This design was run with modified .lib files in place of the original ASAP7 PDK's. Gate delays, capacitances and power were changed (see the excerpt below), so these are not the results of the original ASAP7. The PDK's .lef, .gds and wire RC files are unchanged.

==> src/rtl/alu_pkg.sv <==
// Shared definitions for the round-robin ALU arbiter: opcodes, FSM states, default width.
package alu_pkg;

  localparam int WIDTH_DEF = 32;

  localparam logic [2:0] OP_ADD = 3'b000;
  localparam logic [2:0] OP_AND = 3'b001;
  localparam logic [2:0] OP_OR  = 3'b010;
  localparam logic [2:0] OP_MUL = 3'b011;
  localparam logic [2:0] OP_SUB = 3'b100;
  localparam logic [2:0] OP_SLT = 3'b101;

  typedef enum logic [1:0] {
    IDLE = 2'd0,
    EXEC = 2'd1,
    RESP = 2'd2
  } arb_state_e;

endpackage

==> src/rtl/rr_pick2.sv <==
// Combinational 2-way round-robin picker: a lone valid always wins,
// a tie goes to the requester named by the pointer.
module rr_pick2 (
  input  logic [1:0] valid_i,
  input  logic       ptr_i,
  output logic [1:0] grant_o
);

  // One-hot grant from the valid pair and the priority pointer
  always_comb begin
    grant_o = 2'b00;
    if (valid_i == 2'b11) begin
      grant_o = ptr_i ? 2'b10 : 2'b01;
    end else begin
      grant_o = valid_i;
    end
  end

endmodule

==> src/rtl/alu_rr_arbiter.sv <==
// Shares one registered ALU between two requesters with round-robin arbitration.
// Flow: IDLE (accept) -> EXEC (ALU_LAT+1 cycles) -> RESP (wait for consumer) -> IDLE.
module alu_rr_arbiter
  import alu_pkg::*;
#(
  parameter int WIDTH   = WIDTH_DEF,
  parameter int ALU_LAT = 1
) (
  input  logic             CLK,
  input  logic             RST,
  input  logic             req0_valid,
  output logic             req0_ready,
  input  logic [WIDTH-1:0] req0_a,
  input  logic [WIDTH-1:0] req0_b,
  input  logic [2:0]       req0_sel,
  input  logic             req1_valid,
  output logic             req1_ready,
  input  logic [WIDTH-1:0] req1_a,
  input  logic [WIDTH-1:0] req1_b,
  input  logic [2:0]       req1_sel,
  output logic             rsp0_valid,
  input  logic             rsp0_ready,
  output logic [WIDTH-1:0] rsp0_result,
  output logic             rsp0_zero,
  output logic             rsp1_valid,
  input  logic             rsp1_ready,
  output logic [WIDTH-1:0] rsp1_result,
  output logic             rsp1_zero,
  output logic [WIDTH-1:0] alu_a,
  output logic [WIDTH-1:0] alu_b,
  output logic [2:0]       alu_sel,
  input  logic [WIDTH-1:0] alu_r,
  input  logic             alu_z
);

  // Counter is loaded with ALU_LAT, so EXEC spans ALU_LAT+1 cycles.
  localparam int CNT_W = $clog2(ALU_LAT + 1) + 1;

  arb_state_e       state_q, state_d;
  logic             ptr_q, ptr_d;
  logic             gnt_id_q, gnt_id_d;
  logic [CNT_W-1:0] cnt_q, cnt_d;
  logic [WIDTH-1:0] alu_a_q, alu_a_d;
  logic [WIDTH-1:0] alu_b_q, alu_b_d;
  logic [2:0]       alu_sel_q, alu_sel_d;
  logic             rsp0_valid_q, rsp0_valid_d;
  logic             rsp1_valid_q, rsp1_valid_d;
  logic [WIDTH-1:0] rsp0_result_q, rsp0_result_d;
  logic [WIDTH-1:0] rsp1_result_q, rsp1_result_d;
  logic             rsp0_zero_q, rsp0_zero_d;
  logic             rsp1_zero_q, rsp1_zero_d;
  logic [1:0]       grant_s;
  logic             rsp_done_s;

  rr_pick2 u_pick (
    .valid_i (({req1_valid, req0_valid})),
    .ptr_i   (ptr_q),
    .grant_o (grant_s)
  );

  // Ready is offered only in IDLE, and only to the picked requester
  assign req0_ready = (state_q == IDLE) && grant_s[0];
  assign req1_ready = (state_q == IDLE) && grant_s[1];

  assign rsp_done_s = gnt_id_q ? (rsp1_valid_q && rsp1_ready) : (rsp0_valid_q && rsp0_ready);

  assign alu_a       = alu_a_q;
  assign alu_b       = alu_b_q;
  assign alu_sel     = alu_sel_q;
  assign rsp0_valid  = rsp0_valid_q;
  assign rsp1_valid  = rsp1_valid_q;
  assign rsp0_result = rsp0_result_q;
  assign rsp1_result = rsp1_result_q;
  assign rsp0_zero   = rsp0_zero_q;
  assign rsp1_zero   = rsp1_zero_q;

  // Next-state and next-register computation for the arbitration FSM
  always_comb begin
    state_d       = state_q;
    ptr_d         = ptr_q;
    gnt_id_d      = gnt_id_q;
    cnt_d         = cnt_q;
    alu_a_d       = alu_a_q;
    alu_b_d       = alu_b_q;
    alu_sel_d     = alu_sel_q;
    rsp0_valid_d  = rsp0_valid_q;
    rsp1_valid_d  = rsp1_valid_q;
    rsp0_result_d = rsp0_result_q;
    rsp1_result_d = rsp1_result_q;
    rsp0_zero_d   = rsp0_zero_q;
    rsp1_zero_d   = rsp1_zero_q;
    case (state_q)
      IDLE: begin
        if (grant_s != 2'b00) begin
          gnt_id_d  = grant_s[1];
          alu_a_d   = grant_s[1] ? req1_a : req0_a;
          alu_b_d   = grant_s[1] ? req1_b : req0_b;
          alu_sel_d = grant_s[1] ? req1_sel : req0_sel;
          cnt_d     = CNT_W'(ALU_LAT);
          state_d   = EXEC;
        end else begin
          state_d = IDLE;
        end
      end
      EXEC: begin
        if (cnt_q == {CNT_W{1'b0}}) begin
          if (gnt_id_q) begin
            rsp1_result_d = alu_r;
            rsp1_zero_d   = alu_z;
            rsp1_valid_d  = 1'b1;
          end else begin
            rsp0_result_d = alu_r;
            rsp0_zero_d   = alu_z;
            rsp0_valid_d  = 1'b1;
          end
          state_d = RESP;
        end else begin
          cnt_d = cnt_q - CNT_W'(1);
        end
      end
      RESP: begin
        if (rsp_done_s) begin
          rsp0_valid_d = 1'b0;
          rsp1_valid_d = 1'b0;
          ptr_d        = ~gnt_id_q;
          state_d      = IDLE;
        end else begin
          state_d = RESP;
        end
      end
      default: begin
        state_d = IDLE;
      end
    endcase
  end

  // State and output registers; reset discards any in-flight operation
  always_ff @(posedge CLK or posedge RST) begin
    if (RST) begin
      state_q       <= IDLE;
      ptr_q         <= 1'b0;
      gnt_id_q      <= 1'b0;
      cnt_q         <= {CNT_W{1'b0}};
      alu_a_q       <= {WIDTH{1'b0}};
      alu_b_q       <= {WIDTH{1'b0}};
      alu_sel_q     <= 3'b000;
      rsp0_valid_q  <= 1'b0;
      rsp1_valid_q  <= 1'b0;
      rsp0_result_q <= {WIDTH{1'b0}};
      rsp1_result_q <= {WIDTH{1'b0}};
      rsp0_zero_q   <= 1'b0;
      rsp1_zero_q   <= 1'b0;
    end else begin
      state_q       <= state_d;
      ptr_q         <= ptr_d;
      gnt_id_q      <= gnt_id_d;
      cnt_q         <= cnt_d;
      alu_a_q       <= alu_a_d;
      alu_b_q       <= alu_b_d;
      alu_sel_q     <= alu_sel_d;
      rsp0_valid_q  <= rsp0_valid_d;
      rsp1_valid_q  <= rsp1_valid_d;
      rsp0_result_q <= rsp0_result_d;
      rsp1_result_q <= rsp1_result_d;
      rsp0_zero_q   <= rsp0_zero_d;
      rsp1_zero_q   <= rsp1_zero_d;
    end
  end

endmodule

==> config.mk <==
export PLATFORM = asap7
export DESIGN_NAME = alu_rr_arbiter
export DESIGN_NICKNAME = d
export VERILOG_FILES = /design/src/rtl/alu_pkg.sv /design/src/rtl/rr_pick2.sv /design/src/rtl/alu_rr_arbiter.sv
export SDC_FILE = /design/constraint.sdc
export NUM_CORES = 1
export LEC_CHECK = 0
export ABC_AREA = 1
export BUFFER_PORTS_ARGS = -buffer_cell BUFx2_ASAP7_75t_R
export CAP_MARGIN = 20
export CORE_UTILIZATION = 53
export CORNER = TC
export DETAILED_ROUTE_END_ITERATION = 8
export HOLD_SLACK_MARGIN = 12.0
export PLACE_DENSITY = 0.81
export SETUP_SLACK_MARGIN = 50.0
export SLEW_MARGIN = 10
export SYNTH_ARGS = -nofsm -noshare
export SYNTH_HDL_FRONTEND = slang
export SYNTH_SLANG_ARGS = --single-unit
export TC_NLDM_LIB_FILES = /design/modified/asap7sc7p5t_AO_RVT_TT_nldm_211120.lib /design/modified/asap7sc7p5t_INVBUF_RVT_TT_nldm_220122.lib /design/modified/asap7sc7p5t_OA_RVT_TT_nldm_211120.lib /design/modified/asap7sc7p5t_SIMPLE_RVT_TT_nldm_211120.lib /design/modified/asap7sc7p5t_SEQ_RVT_TT_nldm_220123.lib
==> constraint.sdc <==
# times in ps, capacitances in fF
create_clock -name CLK -period 750 [get_ports CLK]
set_input_delay 37.5 -clock CLK [delete_from_list [all_inputs] [get_ports CLK]]
set_output_delay 37.5 -clock CLK [all_outputs]
set_load 0.5 [all_outputs]
==> asap7_excerpts/config.mk <==
# Excerpt of asap7/config.mk
# A value set with ?= is a default, which the design's own settings replace.
export DONT_USE_CELLS          = *x1p*_ASAP7* *xp*_ASAP7*
export DONT_USE_CELLS          += SDF* ICG*
export MIN_ROUTING_LAYER       ?= M2
export MIN_CLK_ROUTING_LAYER   ?= M4
export MAX_ROUTING_LAYER       ?= M7
==> asap7_excerpts/tech.lef <==
# Excerpt of asap7/lef/asap7_tech_1x_201209.lef
LAYER M1
  TYPE ROUTING ;
  DIRECTION VERTICAL ;
  PITCH 0.036 ;
  WIDTH 0.018 ;
END M1
LAYER M2
  TYPE ROUTING ;
  DIRECTION HORIZONTAL ;
  WIDTH 0.018 ;
  PITCH 0.045 0.036 ;
END M2
LAYER M3
  TYPE ROUTING ;
  DIRECTION VERTICAL ;
  PITCH 0.036 ;
  WIDTH 0.018 ;
END M3
LAYER M4
  TYPE ROUTING ;
  DIRECTION HORIZONTAL ;
  PITCH 0.048 ;
  WIDTH 0.024 ;
END M4
LAYER M5
  TYPE ROUTING ;
  DIRECTION VERTICAL ;
  PITCH 0.048 ;
  WIDTH 0.024 ;
END M5
LAYER M6
  TYPE ROUTING ;
  DIRECTION HORIZONTAL ;
  PITCH 0.064 ;
  WIDTH 0.032 ;
END M6
LAYER M7
  TYPE ROUTING ;
  DIRECTION VERTICAL ;
  PITCH 0.064 ;
  WIDTH 0.032 ;
  TYPE ROUTING ;
  DIRECTION VERTICAL ;
END M7
# Excerpt of asap7/lef/asap7sc7p5t_28_R_1x_220121a.lef
SITE asap7sc7p5t
  CLASS CORE ;
  SIZE 0.054 BY 0.270 ;
END asap7sc7p5t
==> asap7_excerpts/setRC.tcl <==
# Excerpt of asap7/setRC.tcl
# kohm/um and fF/um, for estimates until the routed wires are extracted.
set_layer_rc -layer M2 -resistance 4.62311E-02 -capacitance 1.84542E-01
set_layer_rc -layer M3 -resistance 3.63251E-02 -capacitance 1.53955E-01
set_layer_rc -layer M4 -resistance 2.03083E-02 -capacitance 1.89434E-01
set_layer_rc -layer M5 -resistance 1.93005E-02 -capacitance 1.71593E-01
set_layer_rc -layer M6 -resistance 1.18619E-02 -capacitance 1.76146E-01
set_layer_rc -layer M7 -resistance 1.25311E-02 -capacitance 1.47030E-01
set_wire_rc -signal -resistance 3.23151E-02 -capacitance 1.73323E-01
set_wire_rc -clock -resistance 5.13971E-02 -capacitance 1.44549E-01
==> asap7_excerpts/modified/cells.lib <==
/* modified .lib (not the original values) */
/* An excerpt, not the whole library; the values are the modified ones that the flow read. It holds,
   for a selection of cell families, the type with the most total area after synthesis of run 1. It
   also covers part of the worst setup path after synthesis of run 1. Some of that path's arcs have
   their delay table, with only the index points near the path's slews and loads. The other tables
   are samples, cut to their first index points. All files have the units and conditions of the
   first. Everything else is left out. */
/* /design/modified/asap7sc7p5t_AO_RVT_TT_nldm_211120.lib (modified) */
library (asap7sc7p5t_AO_RVT_TT_nldm_211120) {
  delay_model : table_lookup;
  capacitive_load_unit (1,ff);
  leakage_power_unit : "1pW";
  time_unit : "1ps";
  voltage_unit : "1V";
  nom_voltage : 0.7;
  lu_table_template (delay_template_7x7_x1) {
    variable_1 : input_net_transition;
    variable_2 : total_output_net_capacitance;
  }
  power_lut_template (power_template_7x7_x1) {
    variable_1 : input_transition_time;
    variable_2 : total_output_net_capacitance;
  }
  cell (AOI21x1_ASAP7_75t_R) {
    area : 0.11664;
    leakage_power () {
      value : 128.229;
    }
    pin (Y) {
      direction : output;
      function : "(!A1 * !B) + (!A2 * !B)";
      max_capacitance : 23.04;
      timing () {
        related_pin : "A2";
        timing_sense : negative_unate;
        timing_type : combinational;
        cell_rise (delay_template_7x7_x1) {
          index_1 ("10, 20, 40");
          index_2 ("0.36, 0.72");
          values ( \
            "9.89885, 11.276", \
            "12.095, 13.6928", \
            "15.2041, 17.1461" \
          );
        }
      }
      internal_power () {
        related_pin : "B";
        when : "(!A1 * !A2)";
        rise_power (power_template_7x7_x1) {
          index_1 ("5, 10");
          index_2 ("0.36, 0.72, 1.44");
          values ( \
            "0.225755, 0.229268, 0.233554", \
            "0.220642, 0.225011, 0.228963" \
          );
        }
      }
    }
    pin (A1) {
      direction : input;
      capacitance : 1.00127;
    }
    pin (A2) {
      direction : input;
      capacitance : 0.86696;
    }
    pin (B) {
      direction : input;
      capacitance : 1.02093;
    }
  }
}
/* /design/modified/asap7sc7p5t_INVBUF_RVT_TT_nldm_220122.lib (modified) */
library (asap7sc7p5t_INVBUF_RVT_TT_nldm_211120) {
  lu_table_template (delay_template_7x7_x1) {
    variable_1 : input_net_transition;
    variable_2 : total_output_net_capacitance;
  }
  cell (BUFx2_ASAP7_75t_R) {
    area : 0.0729;
    leakage_power () {
      value : 159.618;
    }
    pin (Y) {
      direction : output;
      function : "A";
      max_capacitance : 92.16;
    }
    pin (A) {
      direction : input;
      capacitance : 0.544965;
    }
  }
  cell (BUFx6f_ASAP7_75t_R) {
    area : 0.1458;
    pin (Y) {
      direction : output;
      function : "A";
      max_capacitance : 184.32;
      timing () {
        related_pin : "A";
        timing_sense : positive_unate;
        timing_type : combinational;
        cell_rise (delay_template_7x7_x1) {
          index_1 ("10, 20, 40, 80");
          index_2 ("5.76, 11.52");
          values ( \
            "20.1549, 24.7116", \
            "23.6815, 28.2192", \
            "29.094, 33.6817", \
            "36.4914, 41.1588" \
          );
        }
      }
    }
    pin (A) {
      direction : input;
      capacitance : 1.22693;
    }
  }
  cell (INVx1_ASAP7_75t_R) {
    area : 0.04374;
    leakage_power () {
      value : 31.2069;
    }
    pin (Y) {
      direction : output;
      function : "!A";
      max_capacitance : 46.08;
    }
    pin (A) {
      direction : input;
      capacitance : 0.613729;
    }
  }
  cell (INVx2_ASAP7_75t_R) {
    area : 0.05832;
    pin (Y) {
      direction : output;
      function : "!A";
      max_capacitance : 92.16;
      timing () {
        related_pin : "A";
        timing_sense : negative_unate;
        timing_type : combinational;
        cell_rise (delay_template_7x7_x1) {
          index_1 ("40, 80");
          index_2 ("1.44, 2.88");
          values ( \
            "21.7086, 29.3219", \
            "29.2364, 39.7742" \
          );
        }
      }
    }
    pin (A) {
      direction : input;
      capacitance : 1.18088;
    }
  }
}
/* /design/modified/asap7sc7p5t_OA_RVT_TT_nldm_211120.lib (modified) */
library (asap7sc7p5t_OA_RVT_TT_nldm_211120) {
  lu_table_template (delay_template_7x7_x1) {
    variable_1 : input_net_transition;
    variable_2 : total_output_net_capacitance;
  }
  cell (OAI21x1_ASAP7_75t_R) {
    area : 0.11664;
    leakage_power () {
      value : 147.089;
    }
    pin (Y) {
      direction : output;
      function : "(!A1 * !A2) + (!B)";
      max_capacitance : 46.08;
      timing () {
        related_pin : "A1";
        timing_sense : negative_unate;
        timing_type : combinational;
        cell_rise (delay_template_7x7_x1) {
          index_1 ("5, 10");
          index_2 ("0.72, 1.44");
          values ( \
            "10.4349, 13.3132", \
            "11.9671, 14.8743" \
          );
        }
      }
    }
    pin (A1) {
      direction : input;
      capacitance : 1.22364;
    }
    pin (A2) {
      direction : input;
      capacitance : 1.04775;
    }
    pin (B) {
      direction : input;
      capacitance : 1.37576;
    }
  }
}
/* /design/modified/asap7sc7p5t_SIMPLE_RVT_TT_nldm_211120.lib (modified) */
library (asap7sc7p5t_SIMPLE_RVT_TT_nldm_211120) {
  lu_table_template (delay_template_7x7_x1) {
    variable_1 : input_net_transition;
    variable_2 : total_output_net_capacitance;
  }
  power_lut_template (power_template_7x7_x1) {
    variable_1 : input_transition_time;
    variable_2 : total_output_net_capacitance;
  }
  cell (AND2x2_ASAP7_75t_R) {
    area : 0.08748;
    leakage_power () {
      value : 97.3609;
    }
    pin (Y) {
      direction : output;
      function : "(A * B)";
      max_capacitance : 92.16;
      timing () {
        related_pin : "A";
        timing_sense : positive_unate;
        timing_type : combinational;
        cell_rise (delay_template_7x7_x1) {
          index_1 ("5, 10");
          index_2 ("1.44, 2.88, 5.76");
          values ( \
            "24.3308, 28.8174, 36.6124", \
            "25.8474, 30.3205, 38.1455" \
          );
        }
      }
    }
    pin (A) {
      direction : input;
      capacitance : 0.449493;
    }
    pin (B) {
      direction : input;
      capacitance : 0.489479;
    }
  }
  cell (NAND2x1_ASAP7_75t_R) {
    area : 0.08748;
    leakage_power () {
      value : 88.4984;
    }
    pin (Y) {
      direction : output;
      function : "(!A) + (!B)";
      max_capacitance : 46.08;
      timing () {
        related_pin : "A";
        timing_sense : negative_unate;
        timing_type : combinational;
        cell_rise (delay_template_7x7_x1) {
          index_1 ("5, 10, 20");
          index_2 ("0.72, 1.44");
          values ( \
            "16.292, 20.9458", \
            "18.9852, 23.7918", \
            "24.7286, 29.4446" \
          );
        }
      }
    }
    pin (A) {
      direction : input;
      capacitance : 0.782245;
    }
    pin (B) {
      direction : input;
      capacitance : 0.782361;
    }
  }
  cell (NOR2x1_ASAP7_75t_R) {
    area : 0.08748;
    leakage_power () {
      value : 50.8789;
    }
    pin (Y) {
      direction : output;
      function : "(!A * !B)";
      max_capacitance : 46.08;
      timing () {
        related_pin : "A";
        timing_sense : negative_unate;
        timing_type : combinational;
        cell_fall (delay_template_7x7_x1) {
          index_1 ("5, 10, 20");
          index_2 ("0.72, 1.44, 2.88");
          values ( \
            "7.95115, 10.1612, 14.4499", \
            "9.43146, 11.6544, 15.9435", \
            "12.2949, 14.7841, 19.1675" \
          );
        }
      }
      internal_power () {
        related_pin : "B";
        rise_power (power_template_7x7_x1) {
          index_1 ("5, 10");
          index_2 ("0.72, 1.44");
          values ( \
            "0.342122, 0.348827", \
            "0.331275, 0.341592" \
          );
        }
      }
    }
    pin (A) {
      direction : input;
      capacitance : 0.821115;
    }
    pin (B) {
      direction : input;
      capacitance : 0.834088;
    }
  }
  cell (NOR3x2_ASAP7_75t_R) {
    area : 0.2916;
    pin (Y) {
      direction : output;
      function : "(!A * !B * !C)";
      max_capacitance : 92.16;
      timing () {
        related_pin : "C";
        timing_sense : negative_unate;
        timing_type : combinational;
        cell_fall (delay_template_7x7_x1) {
          index_1 ("20, 40");
          index_2 ("2.88, 5.76");
          values ( \
            "17.6976, 22.1402", \
            "23.5427, 28.6507" \
          );
        }
      }
    }
    pin (A) {
      direction : input;
      capacitance : 2.18354;
    }
    pin (B) {
      direction : input;
      capacitance : 2.13539;
    }
    pin (C) {
      direction : input;
      capacitance : 1.96987;
    }
  }
  cell (TIEHIx1_ASAP7_75t_R) {
    area : 0.04374;
    leakage_power () {
      value : 1.06974;
    }
    pin (H) {
      direction : output;
      function : "1";
    }
  }
}
/* /design/modified/asap7sc7p5t_SEQ_RVT_TT_nldm_220123.lib (modified) */
library (asap7sc7p5t_SEQ_RVT_TT_nldm_220123) {
  lu_table_template (delay_template_7x7) {
    variable_1 : input_net_transition;
    variable_2 : total_output_net_capacitance;
  }
  power_lut_template (passive_power_template_7x1) {
    variable_1 : input_transition_time;
  }
  cell (DFFASRHQNx1_ASAP7_75t_R) {
    area : 0.37908;
    leakage_power () {
      value : 167.362;
    }
    pin (QN) {
      direction : output;
      function : "IQN";
      max_capacitance : 46.08;
      timing () {
        related_pin : "CLK";
        timing_sense : non_unate;
        timing_type : rising_edge;
        cell_fall (delay_template_7x7) {
          index_1 ("5, 10, 20");
          index_2 ("2.88, 5.76, 11.52");
          values ( \
            "75.282, 90.3227, 114.531", \
            "77.2188, 92.2594, 116.473", \
            "80.9829, 96.0262, 120.242" \
          );
        }
      }
    }
    pin (CLK) {
      direction : input;
      capacitance : 0.476786;
      internal_power () {
        when : "(!D * !RESETN * !SETN * !QN)";
        rise_power (passive_power_template_7x1) {
          index_1 ("5, 10");
          values ( \
            "0.317747, 0.314289" \
          );
        }
      }
    }
    pin (D) {
      direction : input;
      capacitance : 0.578529;
    }
    pin (RESETN) {
      direction : input;
      capacitance : 0.761984;
    }
    pin (SETN) {
      direction : input;
      capacitance : 1.11183;
    }
    ff (IQN,IQNN) {
      clear : "!SETN";
      clocked_on : "CLK";
      next_state : "!D";
      preset : "!RESETN";
    }
  }
}
# results with the modified .lib
Use of the excerpt's cells after synthesis of run 1.
Cells by type: DFFASRHQNx1 (count 141, total area 53.450 µm²); AOI21x1 (count 169, total area 19.712 µm²); NOR2x1 (count 213, total area 18.633 µm²); INVx1 (count 242, total area 10.585 µm²); NAND2x1 (count 67, total area 5.861 µm²); BUFx2 (count 40, total area 2.916 µm²); BUFx6f (count 7, total area 1.021 µm²); NOR3x2 (count 1, total area 0.292 µm²); AND2x2 (count 3, total area 0.262 µm²); OAI21x1 (count 2, total area 0.233 µm²); INVx2 (count 3, total area 0.175 µm²); TIEHIx1 (count 1, total area 0.044 µm²); types not in the excerpt (10) (count 90, total area 13.312 µm²); total (count 979, total area 126.496 µm²).

Slew, load and delay along the worst setup path after synthesis of run 1. OpenSTA, ideal clock, no wires.

Path type: reg2reg. Clock arrival at the launching flip-flop: 0.0 ps.

Arcs: DFFASRHQNx1 (pins CLK to QN, transitions rise to fall, input slew 0.0 ps, load 4.28 fF, cell delay 80.7 ps); INVx2 (pins A to Y, transitions fall to rise, input slew 52.7 ps, load 2.71 fF, cell delay 31.6 ps); NOR3x2 (pins C to Y, transitions rise to fall, input slew 36.3 ps, load 5.56 fF, cell delay 27.1 ps); INVx3 (pins A to Y, transitions fall to rise, input slew 30.4 ps, load 3.41 fF, cell delay 23.2 ps); BUFx6f (pins A to Y, transitions rise to rise, input slew 26.2 ps, load 8.77 fF, cell delay 27.8 ps); BUFx6f (pins A to Y, transitions rise to rise, input slew 18.7 ps, load 7.90 fF, cell delay 24.9 ps); NOR2x1 (pins A to Y, transitions rise to fall, input slew 17.1 ps, load 0.87 fF, cell delay 12.0 ps); AOI21x1 (pins A2 to Y, transitions fall to rise, input slew 12.0 ps, load 0.58 fF, cell delay 11.2 ps).

Data arrival time: 238.4 ps. Required time: 724.4 ps. Path slack: 486.0 ps.

# results with the modified .lib
==> impl_metrics.yaml, run 1 <==
sta:
  timing_worst_slew_pin_value_ps: 298
  fmax_mhz: 2090
  final_worst_hold_slack_ps: 14.7
  setup_tns_ps: 0
  max-slew-margin-rel_pct: 6.90
  layout_worst_path_cycle_share_pct: 63.8
  post-route-min-period_ps: 479
  grt_setup_unrepaired: "no"
  report.final.hold_viol_count: 0
  final.setup_skew_ps: 6.82
  timing.final.max_slew_violations: 0
  final-setup-viol-count: 0
logic_synthesis:
  syn-mean-instance-area_um2: 0.129
  yosysWarnings: 1
  synthCells: 979
  synth.cell_area_um2: 126
  synth_seq_area_share_pct: 42.3
  number_of_synthesized_register_bits: 141
  ys_types: 22
global_route:
  first_global_vias: 11100
  track_usage_pct: 13.6
  globalRoute.totalOverflow: 0
  grt_pass1_wl_um: 5350
  grt_start_max_net_pins: 142
layout:
  finish.net_count: 2018
  flow.area_growth_from_synthesis_pct: 53.2
  num_antenna_cells: 0
  finish.utilization_pct: 83.3
  post_layout_nonfiller_instances: 1969
  layout_cell_share_with_drive_strength_beyond_1_pct: 43.6
routing:
  vias: 12400
  avgViaCountPerCell: 6.30
  avgRoutedWirePerCell_um: 2.07
  routed_wl_um: 4080
  dr.pass1.iters: 3
  drt_iter0_drc: 138
  antenna_nets_post_route: 0
  drc_errors: 0
clocking:
  tritoncts_num_sinks: 141
  post_cts.repair.setup_buffers: 0
  cts-buffers-inserted: 17
  cts_repair_resized_insts: 0
  worstSkewPairLatency_ps: 91
  clock_tree_from_tritoncts: "built"
  cts-root-buf: "BUFx4_ASAP7_75t_R"
  clkTransAtPathRegs_ps: 18
  max-clock-path-buffers: 2
  holdBufCountCts: 306
  clock_tree.htree_level_count: 4
setup_path:
  arrival_time_at_the_worst_endpoint_ps: 546
  worst_setup_path_end_kind: "register"
  crit_type: "reg -> reg"
  startpoint_type: "register"
  critPathMaxFanout: 35
  critPathRequiredTime_ps: 817
power:
  leakage_nw: 125
  power.ir.vdd_worst_v: 0.00357
  p_per_area_mw_per_mm2: 8080
flow_run:
  cap_viol_max_count: 0
die:
  fp-row-count: 56
  die_h_um: 17.4
  die_w_um: 17.4
  core_um2: 233
  num_io_pins: 310
  die_area_um2: 304
  floorplan.initialDensity_pct: 54.4
min_path:
  holdCritPathClass: "in -> reg"
placement:
  dpl.cell_count: 1494
  dp.final_hpwl_um: 2080
  finalWeightedCongestion: 0.566
  portBuffers: 309
run_status:
  outcome: "completed"
-- path summary, 6_finish.rpt --
check / start / endpoint / slack (ps) / cells past startpoint
min reg2reg: cnt_q[1] / cnt_q[1] / 72 / 1
max in group asynchronous: RST / rsp0_result[0] / 602 / 7
min in group asynchronous: RST / alu_a[12] / 29 / 6
min: req1_b[5] / alu_b[5] / 15 / 6
max: state_q[1] / rsp0_result[14] / 271 / 8
max reg2reg: state_q[1] / rsp0_result[14] / 271 / 8
-- sequential cells by signal (all words and copies together) (netlist names), 2 cells and up --
signal,cells
state_q,2
alu_b,32
alu_a,32
cnt_q,2
rsp1_result,32
rsp0_result,32
alu_sel,3
-- metrics by stage --
stage / worst slack (ps) / area [µm²] / total power [W]
floorplan: 134 / 133 / 0.00101
global placement: 286 / 154 / 0.00118
detailed placement: 299 / 155 / 0.00119
CTS: 277 / 183 / 0.00150
global route: 253 / 194 / 0.00161
finish: 271 / 194 / 0.00157
-- layout make-up --
type,instances,area (µm²)
multi-input cells,535,57.4
repair buffers,762,56.6
flip-flops and latches,141,53.5
fillers,840,38.9
inverters,247,11.0
tie cells,141,6.17
clock buffers,25,5.18
well taps,112,3.27
clock inverters,6,0.656
-- placed cells by master, fill, tap and decap left out, types with 3 or more instances in the layout --
cell type,n
INVx1_ASAP7_75t_R,241
BUFx16f_ASAP7_75t_R,3
AOI21x1_ASAP7_75t_R,169
INVx5_ASAP7_75t_R,3
BUFx10_ASAP7_75t_R,20
NAND2x1_ASAP7_75t_R,67
INVx6_ASAP7_75t_R,3
AND2x2_ASAP7_75t_R,3
INVx4_ASAP7_75t_R,3
NOR3x1_ASAP7_75t_R,70
BUFx2_ASAP7_75t_R,751
BUFx3_ASAP7_75t_R,6
DFFASRHQNx1_ASAP7_75t_R,141
NOR2x1_ASAP7_75t_R,213
TIEHIx1_ASAP7_75t_R,141
-- per-layer routing --
| layer | global-route usage, % | up-vias | wire length [µm] |
|---|---|---|---|
| M2 | 27.2 | 6437 | 1110 |
| M4 | 4.40 | 257 | 518 |
| M6 | 0 | 0 | 0 |
| M3 | 28.7 | 1225 | 2190 |
| M5 | 6.25 | 0 | 260 |
| M1 | - | 4481 | - |
| M7 | 0 | - | 0 |
-- cell usage after synthesis --
cell type | number | share of area [%]
INVx1_ASAP7_75t_R | 242 | 8.4
NAND2x2_ASAP7_75t_R | 2 | 0.23
AO21x1_ASAP7_75t_R | 3 | 0.21
AOI21x1_ASAP7_75t_R | 169 | 16
OA21x2_ASAP7_75t_R | 1 | 0.081
AND3x1_ASAP7_75t_R | 1 | 0.069
NOR3x2_ASAP7_75t_R | 1 | 0.23
NOR3x1_ASAP7_75t_R | 70 | 8.9
BUFx6f_ASAP7_75t_R | 7 | 0.81
TIEHIx1_ASAP7_75t_R | 1 | 0.035
INVx3_ASAP7_75t_R | 2 | 0.12
BUFx4f_ASAP7_75t_R | 2 | 0.18
NAND2x1_ASAP7_75t_R | 67 | 4.6
BUFx3_ASAP7_75t_R | 6 | 0.41
INVx2_ASAP7_75t_R | 3 | 0.14
NOR2x1_ASAP7_75t_R | 213 | 15
NOR2x2_ASAP7_75t_R | 2 | 0.23
OAI21x1_ASAP7_75t_R | 2 | 0.18
BUFx2_ASAP7_75t_R | 40 | 2.3
AND2x2_ASAP7_75t_R | 3 | 0.21
AND2x4_ASAP7_75t_R | 1 | 0.12
DFFASRHQNx1_ASAP7_75t_R | 141 | 42
-- cell families after synthesis --
kind of cell           Yosys count  synth area share (%)
and+or+nand+nor                360                  29.3
AOI/OAI and AO/OA              175                  16.1
other                            1                0.0346
buffers and inverters          302                  12.3
DFF                            141                  42.3
-- power by group --
group	switching [W]	internal, W
clock network	0.000100	0.000139
logic	0.000439	0.000379
registers	0.0000414	0.000467
total	0.000581	0.000985
-- critical path: stages, from the launching register on --
cell                     delay [ps]
DFFASRHQNx1_ASAP7_75t_R          82
INVx3_ASAP7_75t_R                33
NOR2x2_ASAP7_75t_R               65
NAND2x2_ASAP7_75t_R             130
BUFx10_ASAP7_75t_R               59
BUFx6f_ASAP7_75t_R               28
NOR2x1_ASAP7_75t_R               11
BUFx2_ASAP7_75t_R                21
NOR2x1_ASAP7_75t_R                9
No activity file was read; power rests on OpenSTA's default activity.
==> inputs of run 2 (changes only) <==
--- a/config.mk
+++ b/config.mk
@@ -5,14 +5,14 @@
 export SDC_FILE = /design/constraint.sdc
 export NUM_CORES = 1
 export LEC_CHECK = 0
-export ABC_AREA = 1
+export ABC_AREA = 0
 export BUFFER_PORTS_ARGS = -buffer_cell BUFx2_ASAP7_75t_R
 export CAP_MARGIN = 20
-export CORE_UTILIZATION = 53
+export CORE_UTILIZATION = 52
 export CORNER = TC
 export DETAILED_ROUTE_END_ITERATION = 8
 export HOLD_SLACK_MARGIN = 12.0
-export PLACE_DENSITY = 0.81
+export PLACE_DENSITY = 0.8
 export SETUP_SLACK_MARGIN = 50.0
 export SLEW_MARGIN = 10
 export SYNTH_ARGS = -nofsm -noshare
==> constraint.sdc (replaced) <==
# times in ps, capacitances in fF
create_clock -name CLK -period 500 [get_ports CLK]
set_input_delay 25 -clock CLK [delete_from_list [all_inputs] [get_ports CLK]]
set_output_delay 25 -clock CLK [all_outputs]
set_load 0.5 [all_outputs]
# results with the modified .lib
==> impl_metrics.yaml, run 2 <==
power:
  leakage_nw: 123
  p_per_area_mw_per_mm2: 12700
  power.ir.vdd_worst_v: 0.00408
logic_synthesis:
  syn-mean-instance-area_um2: 0.145
  synth_comb_area_leader: "compound AO/OA/AOI/OAI gates"
  ys_types: 28
  ys_top_cells_by_area: "DFFASRHQNx1_ASAP7_75t_R 46%, OA21x2_ASAP7_75t_R 12%, OA22x2_ASAP7_75t_R 8.7%, OAI21x1_ASAP7_75t_R 6.8%, OR5x1_ASAP7_75t_R 6.7%"
  yosys.area_share.simple_pct: 13.5
  netlist.area_leader.share_pct: 46.4
  synth.cell_area_um2: 115
  yosysMostFrequentCell: "DFFASRHQNx1_ASAP7_75t_R"
  yosysWarnings: 1
  synth_seq_area_share_pct: 46.4
  synth_compound_gate_area_share_pct: 28.4
  postSynth.topFlopCell: "DFFASRHQNx1_ASAP7_75t_R"
  synthCells: 794
  postSynth.asyncResetShare_pct: 100
  yosys.area_share.adder_pct: 0
  synth_top_cell_by_area: "DFFASRHQNx1_ASAP7_75t_R"
  synth_xor_xnor_area_share_pct: 0
  number_of_synthesized_register_bits: 141
  ys_top_cells_by_count: "141 x DFFASRHQNx1_ASAP7_75t_R, 140 x INVx1_ASAP7_75t_R, 134 x OA21x2_ASAP7_75t_R, 69 x NAND2x1_ASAP7_75t_R, 69 x OA22x2_ASAP7_75t_R"
routing:
  avgViaCountPerCell: 6.95
  drt-m2-wl_um: 1040
  vias: 11800
  dr_wl_m4_um: 558
  antenna_nets_post_route: 0
  drt_iter0_drc: 332
  drc_errors: 0
  dr.pass1.iters: 4
  avgRoutedWirePerCell_um: 2.28
  routed_wl_um: 3880
  m3_length_um: 1980
global_route:
  grt_start_max_net_pins: 85
  first_global_vias: 10200
  grt_pass1_wl_um: 5170
  track_usage_pct: 14.2
  globalRoute.totalOverflow: 0
sta:
  timing_worst_slew_pin_value_ps: 271
  layout_worst_path_cycle_share_pct: 78.2
  final-setup-viol-count: 0
  max-slew-margin-rel_pct: 15.3
  final.setup_skew_ps: 5.16
  fmax_mhz: 2560
  setup_tns_ps: 0
  grt_setup_unrepaired: "no"
  post-route-min-period_ps: 391
  report.final.hold_viol_count: 0
  timing.final.max_slew_violations: 0
setup_path:
  arrival_time_at_the_worst_endpoint_ps: 462
  critPathRequiredTime_ps: 571
  setup.worst_path.start: "state_q[1]"
  regToRegStartpoint: "state_q[1]"
  startpoint_type: "register"
  worst_setup_path_end_kind: "register"
  critPathMaxFanout: 28
  reg2regPathDepth: 5
  r2r-end: "alu_a[15]"
  crit_path_end: "alu_a[15]"
  worst-r2r-setup-slack_ps: 109
  critical_path.max_stage_delay_ps: 108
  crit_type: "reg -> reg"
  crit_path_cell_trace: "OA211x2, BUFx3, OAI21x1, OA22x2, BUFx2"
  critical-path-slowest-cell: "OA211x2_ASAP7_75t_R"
layout:
  layout_cell_share_with_drive_strength_beyond_1_pct: 60.2
  leading_cell_type_in_the_layout_fill_and_taps_excluded: "BUFx2_ASAP7_75t_R"
  flow.area_growth_from_synthesis_pct: 53.1
  most_used_cells_in_the_layout_excluding_fill_and_tap_cells: "692 x BUFx2_ASAP7_75t_R, 141 x DFFASRHQNx1_ASAP7_75t_R, 141 x TIEHIx1_ASAP7_75t_R, 138 x INVx1_ASAP7_75t_R, 134 x OA21x2_ASAP7_75t_R"
  num_antenna_cells: 0
  finish.net_count: 1751
  finish.utilization_pct: 81.5
clocking:
  cts-buffers-inserted: 17
  clkTransAtPathRegs_ps: 20
  cts-root-buf: "BUFx4_ASAP7_75t_R"
  clock_tree.htree_level_count: 4
  max-clock-path-buffers: 2
  worstSkewPairLatency_ps: 92
  tritoncts_num_sinks: 141
  clock_tree_from_tritoncts: "built"
die:
  die_h_um: 16.9
  num_io_pins: 310
  core_um2: 217
  die_area_um2: 285
  fp-row-count: 54
  floorplan.initialDensity_pct: 53.2
  die_w_um: 16.9
placement:
  dp.final_hpwl_um: 2030
  portBuffers: 309
  finalWeightedCongestion: 0.598
min_path:
  holdCritPathClass: "in -> reg"
flow_run:
  cap_viol_max_count: 0
run_status:
  outcome: "completed"
==> run 2: cell families after synthesis <==
family / Yosys count
buf+inv: 224
compound gates: 278
flops: 141
simple gates: 150
other cells: 1
==> run 2: layer usage <==
metal / vias to the layer above / share of wire (%) / global-route usage (%)
M3: 1220 / 51 / 29.0
M1: 4159 / - / -
M5: 2 / 7.5 / 5.82
M2: 6137 / 27 / 28.9
M7: - / 0 / 0
M6: 0 / 0 / 0
M4: 289 / 14 / 6.39
==> run 2: timing repair <==
item / CTS / global route
setup endpoints to repair: 0 / 0
hold endpoints to repair: 220 / 216
setup buffers: 0 / 0
hold buffers: 265 / 118
gates resized for setup: 0 / 0
==> run 2: worst min-delay path by stage <==
stage                     slack [ps]  cells past startpoint               to       start
after global routing              12                      4   rsp0_result[5]    alu_r[5]
after global placement            66                      3       state_q[1]  rsp1_ready
after floorplan                   41                      2            ptr_q  rsp1_ready
final                             15                      4  rsp0_result[10]   alu_r[10]
after detailed placement          66                      3            ptr_q  rsp1_ready
after CTS                        -29                      3        alu_a[21]  req0_a[21]
==> run 2: critical path, delay by kind of cell, from the launching register on <==
| kind | cells | cell delay [ps] |
|---|---|---|
| AOI/OAI and AO/OA | 3 | 158 |
| buffers and inverters | 2 | 103 |
| DFF | 1 | 97 |
==> run 2: stage by stage <==
stage	instances	hold WS [ps]	area, µm²	total power, W	setup WS, ps
floorplan	934	41.0	121	0.00145	195
global placement	1284	66.2	141	0.00166	132
detailed placement	1284	66.5	141	0.00167	129
CTS	1581	-28.8	168	0.00217	119
global route	1699	12.0	176	0.00229	97.7
finish	1699	15.4	176	0.00223	109
==> run 2: power breakdown <==
part / internal [W] / total [W] / leakage, nW / switching [W]
Combinational: 0.000530 / 0.00109 / 98.5 / 0.000557
Sequential: 0.000712 / 0.000773 / 15.2 / 0.0000610
Clock: 0.000208 / 0.000375 / 9.57 / 0.000166
==> run 2: area by class of cell <==
cell class / instances / area [µm²]
inverters: 142 / 6.33
tie cells: 141 / 6.17
well taps: 108 / 3.15
clock buffers: 22 / 4.86
multi-input cells: 428 / 48.2
fillers: 857 / 40.1
clock inverters: 10 / 2.23
flip-flops and latches: 141 / 53.5
repair buffers: 707 / 52.1
==> inputs of run 3 (changes only) <==
==> constraint.sdc (replaced) <==
# times in ps, capacitances in fF
create_clock -name CLK -period 365 [get_ports CLK]
set_input_delay 18.25 -clock CLK [delete_from_list [all_inputs] [get_ports CLK]]
set_output_delay 18.25 -clock CLK [all_outputs]
set_load 0.5 [all_outputs]
# results with the modified .lib
==> impl_metrics.yaml, run 3 (synthesis results as in run 2) <==
placement:
  dp.final_hpwl_um: 2070
  portBuffers: 309
  placed_area_um2: 142
  finalWeightedCongestion: 0.576
global_route:
  globalRoute.totalOverflow: 0
  first_global_vias: 10300
  grt_pass1_wl_um: 5190
  track_usage_pct: 14.1
  grt_start_max_net_pins: 72
layout:
  fin_area_um2: 181
  finish.net_count: 1809
  most_used_cells_in_the_layout_excluding_fill_and_tap_cells: "743 x BUFx2_ASAP7_75t_R, 141 x DFFASRHQNx1_ASAP7_75t_R, 141 x TIEHIx1_ASAP7_75t_R, 138 x INVx1_ASAP7_75t_R, 134 x OA21x2_ASAP7_75t_R"
  leading_cell_type_in_the_layout_fill_and_taps_excluded: "BUFx2_ASAP7_75t_R"
  num_antenna_cells: 0
  flow.area_growth_from_synthesis_pct: 57.4
  layout_cell_share_with_drive_strength_beyond_1_pct: 61.6
clocking:
  clock_tree.htree_level_count: 4
  max-clock-path-buffers: 2
  clock_tree_from_tritoncts: "built"
  cts-root-buf: "BUFx4_ASAP7_75t_R"
  worstSkewPairLatency_ps: 92
  cts-buffers-inserted: 17
  tritoncts_num_sinks: 141
  clkTransAtPathRegs_ps: 21
sta:
  grt_setup_unrepaired: "no"
  fmax_mhz: 3120
  layout_worst_path_cycle_share_pct: 87.7
  timing_worst_slew_pin_value_ps: 191
  post-route-min-period_ps: 320
  final-setup-viol-count: 0
  report.final.hold_viol_count: 0
  timing.final.max_slew_violations: 0
  setup_tns_ps: 0
  final.setup_skew_ps: 6.24
  max-slew-margin-rel_pct: 40.5
die:
  num_io_pins: 310
  die_area_um2: 285
  floorplan.initialDensity_pct: 53.2
  die_h_um: 16.9
  core_um2: 217
  die_w_um: 16.9
  fp-row-count: 54
power:
  leakage_nw: 128
  power.ir.vdd_worst_v: 0.00609
  p_per_area_mw_per_mm2: 16600
routing:
  maxUsedRoutingLayer: "M7"
  drt_iter0_drc: 245
  avgViaCountPerCell: 7.06
  dr_wl_m4_um: 590
  dr.pass1.iters: 4
  m3_length_um: 2170
  avgRoutedWirePerCell_um: 2.39
  routed_wl_um: 4200
  drc_errors: 0
  vias: 12400
  drt-m2-wl_um: 1080
  antenna_nets_post_route: 0
min_path:
  holdCritPathClass: "in -> reg"
flow_run:
  cap_viol_max_count: 0
setup_path:
  startpoint_type: "register"
  critPathRequiredTime_ps: 435
  critPathMaxFanout: 67
  crit_type: "reg -> reg"
  worst_setup_path_end_kind: "register"
  arrival_time_at_the_worst_endpoint_ps: 390
run_status:
  outcome: "completed"
[run 3: final cells by class]
type / count / area [µm²]
timing repair buffer: 765 / 56.8
sequential: 141 / 53.5
multi-input combinational: 428 / 48.3
fill: 815 / 35.1
inverter: 142 / 6.33
tie: 141 / 6.17
clock buffer: 19 / 4.01
clock inverter: 13 / 3.18
tap: 108 / 3.15
[run 3: per-layer routing]
metal  vias up  track usage (%)
M1        4275                -
M2        6408             29.2
M3        1404             28.7
M4         318             5.74
M5           4             5.89
M6           2                0
M7           -                0
[run 3: worst paths after layout]
path	startpoint	end	slack, ps	depth (start not counted)
min in group asynchronous	RST	rsp1_result[8]	21	6
max in group asynchronous	RST	rsp1_valid	277	6
setup / recovery	state_q[0]	alu_b[0]	45	5
hold / removal	req1_b[8]	alu_b[8]	15	6
setup reg to reg	state_q[0]	alu_b[0]	45	5
hold reg to reg	cnt_q[1]	cnt_q[1]	84	1
[run 3: timing repair]
action | 4_1_cts | 5_1_grt
gates resized for setup | 1 | 3
setup buffers | 1 | 0
hold endpoints to repair | 216 | 68
endpoints found under the setup margin | 49 | 62
hold buffers | 267 | 167
[run 3: worst max-delay path: stages, from the launching register on]
cell and delay, ps:
DFFASRHQNx1_ASAP7_75t_R 83, OA211x2_ASAP7_75t_R 57, BUFx6f_ASAP7_75t_R 55, OAI21x1_ASAP7_75t_R 29, OA22x2_ASAP7_75t_R 29, BUFx2_ASAP7_75t_R 23
[run 3: stage by stage]
stage	hold slack, ps	cells	worst slack, ps	util (%)	total power, W
after floorplan	34.2	934	66.6	-	0.00199
after global placement	43.8	1290	53.2	65.8	0.00229
after detailed placement	44.0	1290	47.5	65.8	0.00230
after CTS	-25.9	1590	50.2	78.1	0.00284
after global routing	11.5	1757	43.8	83.8	0.00308
final	14.6	1757	44.9	83.8	0.00301
[run 3: power by group]
group	internal, W	leakage (nW)	total [W]	switching (W)
registers	0.000975	15.2	0.00106	0.0000851
clock network	0.000251	8.36	0.000489	0.000238
logic	0.000695	105	0.00146	0.000767
total	0.00192	128	0.00301	0.00109
